==> src/rtl/lfsr_pkg.sv <==
// Shared definitions for the XNOR LFSR bank: maximal-length tap masks and
// the XNOR parity feedback function used by every channel.
package lfsr_pkg;

  localparam int MAX_W = 64;

  // Masks use bit (t-1) for tap t, so the MSB is always part of the feedback.
  function automatic logic [MAX_W-1:0] default_taps(input int w);
    logic [MAX_W-1:0] taps;
    taps = '0;
    case (w)
      4:       taps = 64'h0000_000C;
      5:       taps = 64'h0000_0014;
      6:       taps = 64'h0000_0030;
      7:       taps = 64'h0000_0060;
      8:       taps = 64'h0000_00B8;
      9:       taps = 64'h0000_0110;
      10:      taps = 64'h0000_0240;
      11:      taps = 64'h0000_0500;
      12:      taps = 64'h0000_0829;
      13:      taps = 64'h0000_100D;
      14:      taps = 64'h0000_2015;
      15:      taps = 64'h0000_6000;
      16:      taps = 64'h0000_B400;
      17:      taps = 64'h0001_2000;
      18:      taps = 64'h0002_0400;
      19:      taps = 64'h0004_0023;
      20:      taps = 64'h0009_0000;
      21:      taps = 64'h0014_0000;
      22:      taps = 64'h0030_0000;
      23:      taps = 64'h0042_0000;
      24:      taps = 64'h00E1_0000;
      default: taps = '0;
    endcase
    return taps;
  endfunction

  function automatic logic xnor_fb(input logic [MAX_W-1:0] state,
                                   input logic [MAX_W-1:0] taps);
    return ~^(state & taps);
  endfunction

endpackage

==> src/rtl/lfsr_chan.sv <==
// One XNOR Fibonacci LFSR channel with its own prescaler, seed load and
// lock-up seed rejection.
module lfsr_chan
  import lfsr_pkg::*;
#(
  parameter int               WIDTH = 16,
  parameter logic [WIDTH-1:0] TAPS  = 16'hB400,
  parameter int               DIV_W = 8
) (
  input  logic             clk,
  input  logic             rst_n,
  input  logic             load,
  input  logic [WIDTH-1:0] load_val,
  input  logic             en,
  input  logic [DIV_W-1:0] div,
  output logic [WIDTH-1:0] state,
  output logic             step,
  output logic             wrap,
  output logic             lock_rej
);

  logic [WIDTH-1:0] state_q, state_d;
  logic [DIV_W-1:0] cnt_q, cnt_d;
  logic             step_q, step_d;
  logic             wrap_q, wrap_d;
  logic             lock_q, lock_d;
  logic [WIDTH-1:0] shifted;

  assign shifted = {state_q[WIDTH-2:0],
                    xnor_fb(MAX_W'(state_q), MAX_W'(TAPS))};

  // An all-ones seed would freeze an XNOR LFSR, so it is replaced by zero.
  always_comb begin
    state_d = state_q;
    cnt_d   = cnt_q;
    step_d  = 1'b0;
    wrap_d  = 1'b0;
    lock_d  = lock_q;
    if (load) begin
      cnt_d = div;
      if (load_val == '1) begin
        state_d = '0;
        lock_d  = 1'b1;
      end else begin
        state_d = load_val;
      end
    end else if (en) begin
      if (cnt_q == '0) begin
        state_d = shifted;
        cnt_d   = div;
        step_d  = 1'b1;
        wrap_d  = (shifted == '0);
      end else begin
        cnt_d = cnt_q - 1'b1;
      end
    end
  end

  always_ff @(posedge clk) begin
    if (!rst_n) begin
      state_q <= '0;
      cnt_q   <= '0;
      step_q  <= 1'b0;
      wrap_q  <= 1'b0;
      lock_q  <= 1'b0;
    end else begin
      state_q <= state_d;
      cnt_q   <= cnt_d;
      step_q  <= step_d;
      wrap_q  <= wrap_d;
      lock_q  <= lock_d;
    end
  end

  assign state    = state_q;
  assign step     = step_q;
  assign wrap     = wrap_q;
  assign lock_rej = lock_q;

endmodule

==> src/rtl/xnor_lfsr_bank.sv <==
// Bank of independent XNOR-feedback LFSR noise generators, each with its own
// prescaler and run-time seed load.
module xnor_lfsr_bank
  import lfsr_pkg::*;
#(
  parameter int               WIDTH    = 16,
  parameter logic [WIDTH-1:0] TAPS     = 16'hB400,
  parameter int               CHANNELS = 4,
  parameter int               DIV_W    = 8,
  localparam int              LCH_W    = (CHANNELS > 1) ? $clog2(CHANNELS) : 1
) (
  input  logic                      CLK,
  input  logic                      RESETL,
  input  logic                      LOAD,
  input  logic [LCH_W-1:0]          LOAD_CH,
  input  logic [WIDTH-1:0]          LOAD_VAL,
  input  logic [CHANNELS-1:0]       EN,
  input  logic [CHANNELS*DIV_W-1:0] DIV,
  output logic [CHANNELS*WIDTH-1:0] STATE_OUT,
  output logic [CHANNELS-1:0]       BIT_OUT,
  output logic [CHANNELS-1:0]       STEP,
  output logic [CHANNELS-1:0]       WRAP,
  output logic                      LOCK_ERR
);

  logic [CHANNELS-1:0] lock_vec;

  // Channel indices that do not fit in CHANNELS never match, so those loads drop.
  for (genvar c = 0; c < CHANNELS; c++) begin : g_chan
    logic             chan_load;
    logic [WIDTH-1:0] chan_state;

    assign chan_load = LOAD && (LOAD_CH == LCH_W'(c));

    lfsr_chan #(
      .WIDTH (WIDTH),
      .TAPS  (TAPS),
      .DIV_W (DIV_W)
    ) u_chan (
      .clk      (CLK),
      .rst_n    (RESETL),
      .load     (chan_load),
      .load_val (LOAD_VAL),
      .en       (EN[c]),
      .div      (DIV[c*DIV_W +: DIV_W]),
      .state    (chan_state),
      .step     (STEP[c]),
      .wrap     (WRAP[c]),
      .lock_rej (lock_vec[c])
    );

    assign STATE_OUT[c*WIDTH +: WIDTH] = chan_state;
    assign BIT_OUT[c]                  = chan_state[WIDTH-1];
  end

  assign LOCK_ERR = |lock_vec;

endmodule

==> config.mk <==
export PLATFORM = ihp-sg13g2
export DESIGN_NAME = xnor_lfsr_bank
export DESIGN_NICKNAME = d
export VERILOG_FILES = /design/src/rtl/lfsr_pkg.sv /design/src/rtl/lfsr_chan.sv /design/src/rtl/xnor_lfsr_bank.sv
export SDC_FILE = /design/constraint.sdc
export NUM_CORES = 1
export LEC_CHECK = 0
export BUFFER_PORTS_ARGS = -buffer_cell sg13g2_buf_2
export CAP_MARGIN = 20
export CORE_MARGIN = 20
export CORE_UTILIZATION = 60
export DETAILED_ROUTE_END_ITERATION = 16
export GPL_ROUTABILITY_DRIVEN = 1
export PLACE_DENSITY = 0.84
export SETUP_SLACK_MARGIN = 0.2
export SYNTH_ARGS = -nofsm -noshare
export SYNTH_HDL_FRONTEND = slang
export SYNTH_SLANG_ARGS = --single-unit
==> constraint.sdc <==
create_clock -name CLK -period 2.67 [get_ports CLK]
set_input_delay 0.1335 -clock CLK [delete_from_list [all_inputs] [get_ports CLK]]
set_output_delay 0.1335 -clock CLK [all_outputs]
set_load 0.02 [all_outputs]
==> flow_summary.yaml, run 1 <==
run_status:
  status: "finished with violations"
  violations: "max-fanout violations"
global_routing:
  gr-total-overflow: 0
  grt_max_degree: 17
  track_usage: 0.115
  grt_pass1_vias: 5920
  grt_use_metal4: 0.00765
  metal3_usage: 0.168
  grt_pass1_wl_mm: 41.1
  grt_busiest_layer: "Metal2"
  antenna_found_initial: 0
  grt.metal2_usage: 0.302
logic_synthesis:
  avgSynthCellArea_sq_um: 15.3
  synth_cells: 718
  synth_area_sq_um: 11000
  ys_seq_elements: 108
  synthFlopType: "dfrbpq_1"
  synth_warnings: 1
  seq_area_frac_synth: 0.481
  synth_cell_types: 35
critical_path:
  cp-startpoint: "g_chan[2].u_chan.cnt_q[2]"
  critPathArrivalTime_ps: 1930
  crit_chain: "nor2_1, nand3_1, o21ai_1, buf_1, buf_1, o21ai_1, a21oi_1"
  criticalPathCategory: "reg2reg"
  critPathSlowestCell: "o21ai_1"
  crit_fanout: 8
  rr_startpoint: "g_chan[2].u_chan.cnt_q[2]"
  regToRegSetupSlack_ps: 940
  crit_required_ps: 2880
  cp-start-kind: "flop"
  endpoint_kind: "flop"
  max_stage_delay_ps: 390
  critPathTopFamily: "compound AO/OA/AOI/OAI gates"
  crit_buf_inv: 2
clock_tree:
  cts_root_buffer: "buf_4"
  insertion_delay_ps: 340
  cts_tree: "done"
  clock-sinks: 108
  postCtsResizedCells: 0
  cts_buffers: 17
  cts_max_path_buffers: 2
  htreeDepth: 4
  clk_pin_slew_worst_paths_ps: 40
sta:
  hold_viol_final: 0
  period_minus_slack_ps: 1730
  skew_ps: 4.59
  setup_ws_ps: 942
  fmax_mhz: 579
  rsz0062_at_grt: "no"
  setup_viol: 0
  holdWs_ps: 16.2
  period_share: 0.647
  tightest_slew_ps: 524
  maxSlewViolCount: 0
  drv_fanout: 1
  setup-tns-final_ps: 0
  slew_headroom: 0.791
finish:
  area_growth_syn_to_layout_pct: 21.6
  final_common_cell: "o21ai_1"
  final_nets: 1044
  mostFrequentLayoutCells: "o21ai_1, buf_2, dfrbpq_1, tiehi, a21oi_1"
  num_antenna_cells: 0
  drive_above_1_share: 0.168
floorplan:
  row_count: 35
  initial_utilization: 0.617
  ios: 134
  die_x_um: 175
  taps: 0
  coreArea_sq_um: 17800
  die_h_um: 175
  die_area_sq_um: 30800
drt:
  ant_nets: 0
  via_per_inst: 6.26
  wirelength_mm: 26.6
  drc: 0
  via_count: 6194
  drtIter0Drc: 444
  wire_per_inst_um: 26.8
  drt-pass1-iter-count: 5
min_path:
  min-delay-start: "DIV[0]"
  hp-class: "in2reg"
placement:
  gp_congestion: 0.548
  pre_cts_slack_ps: 1040
  dpl.hpwl_mm: 20.7
  port_buffers: 133
pwr:
  p_leak_nw: 351
  ir_worst_vdd_mv: 10.1
  powerDensity_nw_per_um2: 338
run:
  max-cap-violations: 0
-- state kept, by name (all words and copies together) (netlist names) --
| register | cells |
|---|---|
| g_chan.u_chan.wrap | 4 |
| g_chan.u_chan.step | 4 |
| g_chan.u_chan.state | 64 |
| g_chan.u_chan.cnt_q | 32 |
| g_chan.u_chan.lock_rej | 4 |
-- worst reg2reg max path: stages (launching register included) --
cell and delay, ps:
dfrbpq_1 210, nor2_1 130, nand3_1 300, o21ai_1 400, buf_1 210, buf_1 190, o21ai_1 90, a21oi_1 80
-- cell usage after synthesis, drive strengths merged, types with 6 or more instances --
cell | number | share of area
nand4 | 11 | 0.011
and2 | 6 | 0.0049
o21ai | 154 | 0.13
a22oi | 24 | 0.024
or2 | 7 | 0.0058
xnor2 | 11 | 0.015
a21oi | 92 | 0.076
nor2 | 49 | 0.034
nor4 | 22 | 0.024
buf | 63 | 0.060
a221oi | 9 | 0.012
dfrbpq | 108 | 0.48
nand2 | 67 | 0.045
nand3 | 12 | 0.0099
or3 | 7 | 0.0081
inv | 24 | 0.012
nor2b | 11 | 0.0097
nand2b | 7 | 0.0058
nor3 | 19 | 0.018
-- logic make-up (layout without fill, tap and decap cells) --
group / count (synthesis) / in the layout / synth area share
mux: 1 / 1 / 0.00165
flops: 108 / 108 / 0.481
simple gates: 226 / 226 / 0.186
other cells: 1 / 108 / 0.000659
compound gates: 281 / 281 / 0.241
xor+xnor: 14 / 14 / 0.0185
buf+inv: 87 / 251 / 0.0723
-- metrics by stage --
stage               utilization  cell area [sq um]  power (mW)  cells
floorplan                     -              11800        3.36    825
global placement          0.715              12800        3.63    955
detailed placement        0.715              12800        3.67    955
CTS                       0.749              13400        4.52    988
global route              0.750              13400        4.70    989
finish                    0.750              13400        4.53    989
-- worst paths after layout --
kind | endpoint | depth (start not counted)
worst min register to register | g_chan[0].u_chan.lock_rej | 2
worst max-delay path | g_chan[2].u_chan.state[7] | 7
worst min-delay path | g_chan[0].u_chan.cnt_q[0] | 3
worst max register to register | g_chan[2].u_chan.state[7] | 7
-- report_power, final --
part           internal (mW)  switching [mW]  total [mW]
Sequential              2.51           0.184        2.69
Combinational          0.394           0.592       0.986
Clock                  0.457           0.392       0.849
-- per-layer routing --
metal,vias to the layer above,wire (um)
Metal5,-,20
Metal4,4,1920
Metal3,348,11200
Metal2,2778,13400
Metal1,3064,-
-- layout make-up --
| cell class | count | area [sq um] |
|---|---|---|
| clock buffer | 17 | 392 |
| fill | 840 | 4450 |
| tie | 108 | 784 |
| sequential | 108 | 5290 |
| clock inverter | 4 | 21.8 |
| timing repair buffer | 206 | 1850 |
| multi-input combinational | 522 | 4920 |
| inverter | 24 | 131 |
-- timing repair --
action	4_1_cts	5_1_grt
hold buffers	12	1
setup buffers	0	0
endpoints found under the hold margin	12	1
(Power assumes the default switching activity.)
==> run 2, diff against run 1 <==
--- a/config.mk
+++ b/config.mk
@@ -8,10 +8,10 @@
 export BUFFER_PORTS_ARGS = -buffer_cell sg13g2_buf_2
 export CAP_MARGIN = 20
 export CORE_MARGIN = 20
-export CORE_UTILIZATION = 60
+export CORE_UTILIZATION = 51
 export DETAILED_ROUTE_END_ITERATION = 16
 export GPL_ROUTABILITY_DRIVEN = 1
-export PLACE_DENSITY = 0.84
+export PLACE_DENSITY = 0.76
 export SETUP_SLACK_MARGIN = 0.2
 export SYNTH_ARGS = -nofsm -noshare
 export SYNTH_HDL_FRONTEND = slang
==> constraint.sdc (replaced) <==
create_clock -name CLK -period 1.5 [get_ports CLK]
set_input_delay 0.075 -clock CLK [delete_from_list [all_inputs] [get_ports CLK]]
set_output_delay 0.075 -clock CLK [all_outputs]
set_load 0.02 [all_outputs]
==> run 2 against run 1 <==
The flow still finishes with violations (max-fanout violations). Global-route usage fell by 1.2 points. Final area rose by 8.0%. Critical path depth rose by 1. Setup slack got worse by 790 ps. Routed wire length rose by 2.5%. Power rose by 100%. Hold slack improved by 2.4 ps. Via count rose by 0.76%. Die area rose by 14%. Fmax rose by 28%. Sequential power rose by 78%. Clock power rose to 2.9 times the previous value. Critical path type unchanged.
==> flow_summary.yaml, run 2 (same netlist as run 1, synthesis figures left out) <==
run_status:
  status: "finished with violations"
  violations: "max-fanout violations"
sta:
  period_minus_slack_ps: 1350
  holdWs_ps: 18.7
  hold_viol_final: 0
  skew_ps: 4.50
  tightest_slew_ps: 362
  setup-tns-final_ps: 0
  slew_headroom: 0.856
  setup_viol: 0
  maxSlewViolCount: 0
  period_share: 0.898
  rsz0062_at_grt: "yes"
  drv_fanout: 1
  fmax_mhz: 742
  setup_ws_ps: 153
critical_path:
  reg2regPathDepth: 8
  rr_endpoint: "g_chan[2].u_chan.state[14]"
  cp-start-kind: "flop"
  regToRegSetupSlack_ps: 150
  criticalPathCategory: "reg2reg"
  crit_fanout: 8
  rr_startpoint: "g_chan[2].u_chan.cnt_q[4]"
  endpoint_kind: "flop"
  critPathArrivalTime_ps: 1520
  crit_required_ps: 1670
finish:
  num_antenna_cells: 0
  largest_reg_flops: 64
  multi_input_area_sq_um: 4930
  final_nets: 1103
  final_common_cell: "o21ai_1"
  nFillCells: 1028
  drive_above_1_share: 0.180
  seq_area_sq_um: 5300
  area_growth_syn_to_layout_pct: 31.4
  layout.cells.non_filler: 1048
  mostFrequentLayoutCells: "o21ai_1, buf_2, tiehi"
drt:
  wl_metal2_mm: 13.6
  drc: 0
  ant_nets: 0
  drt-pass1-iter-count: 5
  via_per_inst: 5.96
  via_count: 6241
  wire_per_inst_um: 26.0
  drtIter0Drc: 436
  wirelength_mm: 27.2
  wl_metal3_mm: 12.4
  wl_metal4_mm: 1.14
global_routing:
  gr-total-overflow: 0
  grt_pass1_vias: 6027
  grt_pass1_wl_mm: 40.8
  antenna_found_initial: 0
  track_usage: 0.104
  grt_max_degree: 17
clock_tree:
  cts_root_buffer: "buf_8"
  cts_max_path_buffers: 2
  clock-sinks: 108
  clk_pin_slew_worst_paths_ps: 30
  htreeDepth: 4
  cts_tree: "done"
  insertion_delay_ps: 300
  cts_buffers: 17
min_path:
  hp-class: "in2reg"
  min-delay-start: "LOAD_VAL[8]"
  min_path_cells: 3
  holdPathEnd: "g_chan[3].u_chan.state[8]"
floorplan:
  die_h_um: 187
  taps: 0
  coreArea_sq_um: 21000
  die_x_um: 187
  row_count: 38
  ios: 134
  initial_utilization: 0.524
  die_area_sq_um: 34900
placement:
  gp_congestion: 0.568
  pre_cts_slack_ps: 194
  dp.cells: 967
  port_buffers: 133
  dpl.hpwl_mm: 20.7
run:
  max-cap-violations: 0
pwr:
  powerDensity_nw_per_um2: 632
  ir_worst_vdd_mv: 8.91
  p_leak_nw: 502
  p_total_mw: 9.14
==> run 2: cell count changes in the layout (fill, tap and decap cells not counted) <==
cell and change:
nor2_1 -1, buf_4 +3, buf_2 +11, nand2_2 +1
buf_1 +21, dlygate4sd3_1 +21, buf_8 -13, buf_16 +16
dfrbpq_2 +3, nor2b_1 -1, nor2_2 +1, nand2_1 -1
nor2b_2 +1, dfrbpq_1 -3
==> run 2: layout make-up <==
cell class / count / area share
inverters: 24 / 0.00903
flip-flops and latches: 108 / 0.366
multi-input cells: 522 / 0.341
repair buffers: 265 / 0.177
clock buffers: 17 / 0.0518
tie cells: 108 / 0.0542
clock inverters: 4 / 0.00151
==> run 2: worst max-delay path by stage <==
| stage | from | end | slack (ps) | cells after the start |
|---|---|---|---|---|
| 2_1_floorplan | g_chan[0].u_chan.cnt_q[7] | g_chan[0].u_chan.state[13] | 480 | 7 |
| 3_3_place_gp | g_chan[2].u_chan.cnt_q[4] | g_chan[2].u_chan.state[12] | 200 | 7 |
| 3_5_place_dp | g_chan[2].u_chan.cnt_q[4] | g_chan[2].u_chan.state[14] | 190 | 7 |
| 4_1_cts | g_chan[2].u_chan.cnt_q[4] | g_chan[2].u_chan.cnt_q[7] | 200 | 10 |
| 5_1_grt | g_chan[2].u_chan.cnt_q[4] | g_chan[2].u_chan.cnt_q[7] | 80 | 10 |
| 6_report | g_chan[2].u_chan.cnt_q[4] | g_chan[2].u_chan.state[14] | 150 | 8 |
==> run 2: worst max-delay path: stages (launching register included) <==
cell	delay, ps
dfrbpq_2	190
or2_1	140
or3_1	180
o21ai_1	190
buf_1	130
buf_2	110
buf_4	130
o21ai_1	60
a21oi_1	80
==> run 2: power breakdown <==
part	internal (mW)	switching, mW
registers	4.48	0.313
clock network	1.61	0.832
logic	0.818	1.09
total	6.90	2.24
==> run 2: layer usage <==
layer | up-vias | share of wire | GRT usage
Metal2 | 2834 | 0.50 | 0.256
Metal5 | - | 0.0011 | 0.000103
Metal4 | 4 | 0.042 | 0.000390
Metal1 | 3181 | - | -
Metal3 | 222 | 0.46 | 0.168
==> run 2: repair_timing <==
action,4_1_cts,5_1_grt
setup endpoints to repair,8,65
cloned,0,0
pin swaps,1,10
resized for setup,1,13
endpoints found under the hold margin,38,0
setup buffers,8,18
hold buffers,34,0
==> run 2: through the flow <==
step | instance area [sq um] | util
after floorplan | 11800 | -
after global placement | 12900 | 0.613
after detailed placement | 12900 | 0.613
after CTS | 14300 | 0.679
after global routing | 14500 | 0.688
final | 14500 | 0.688
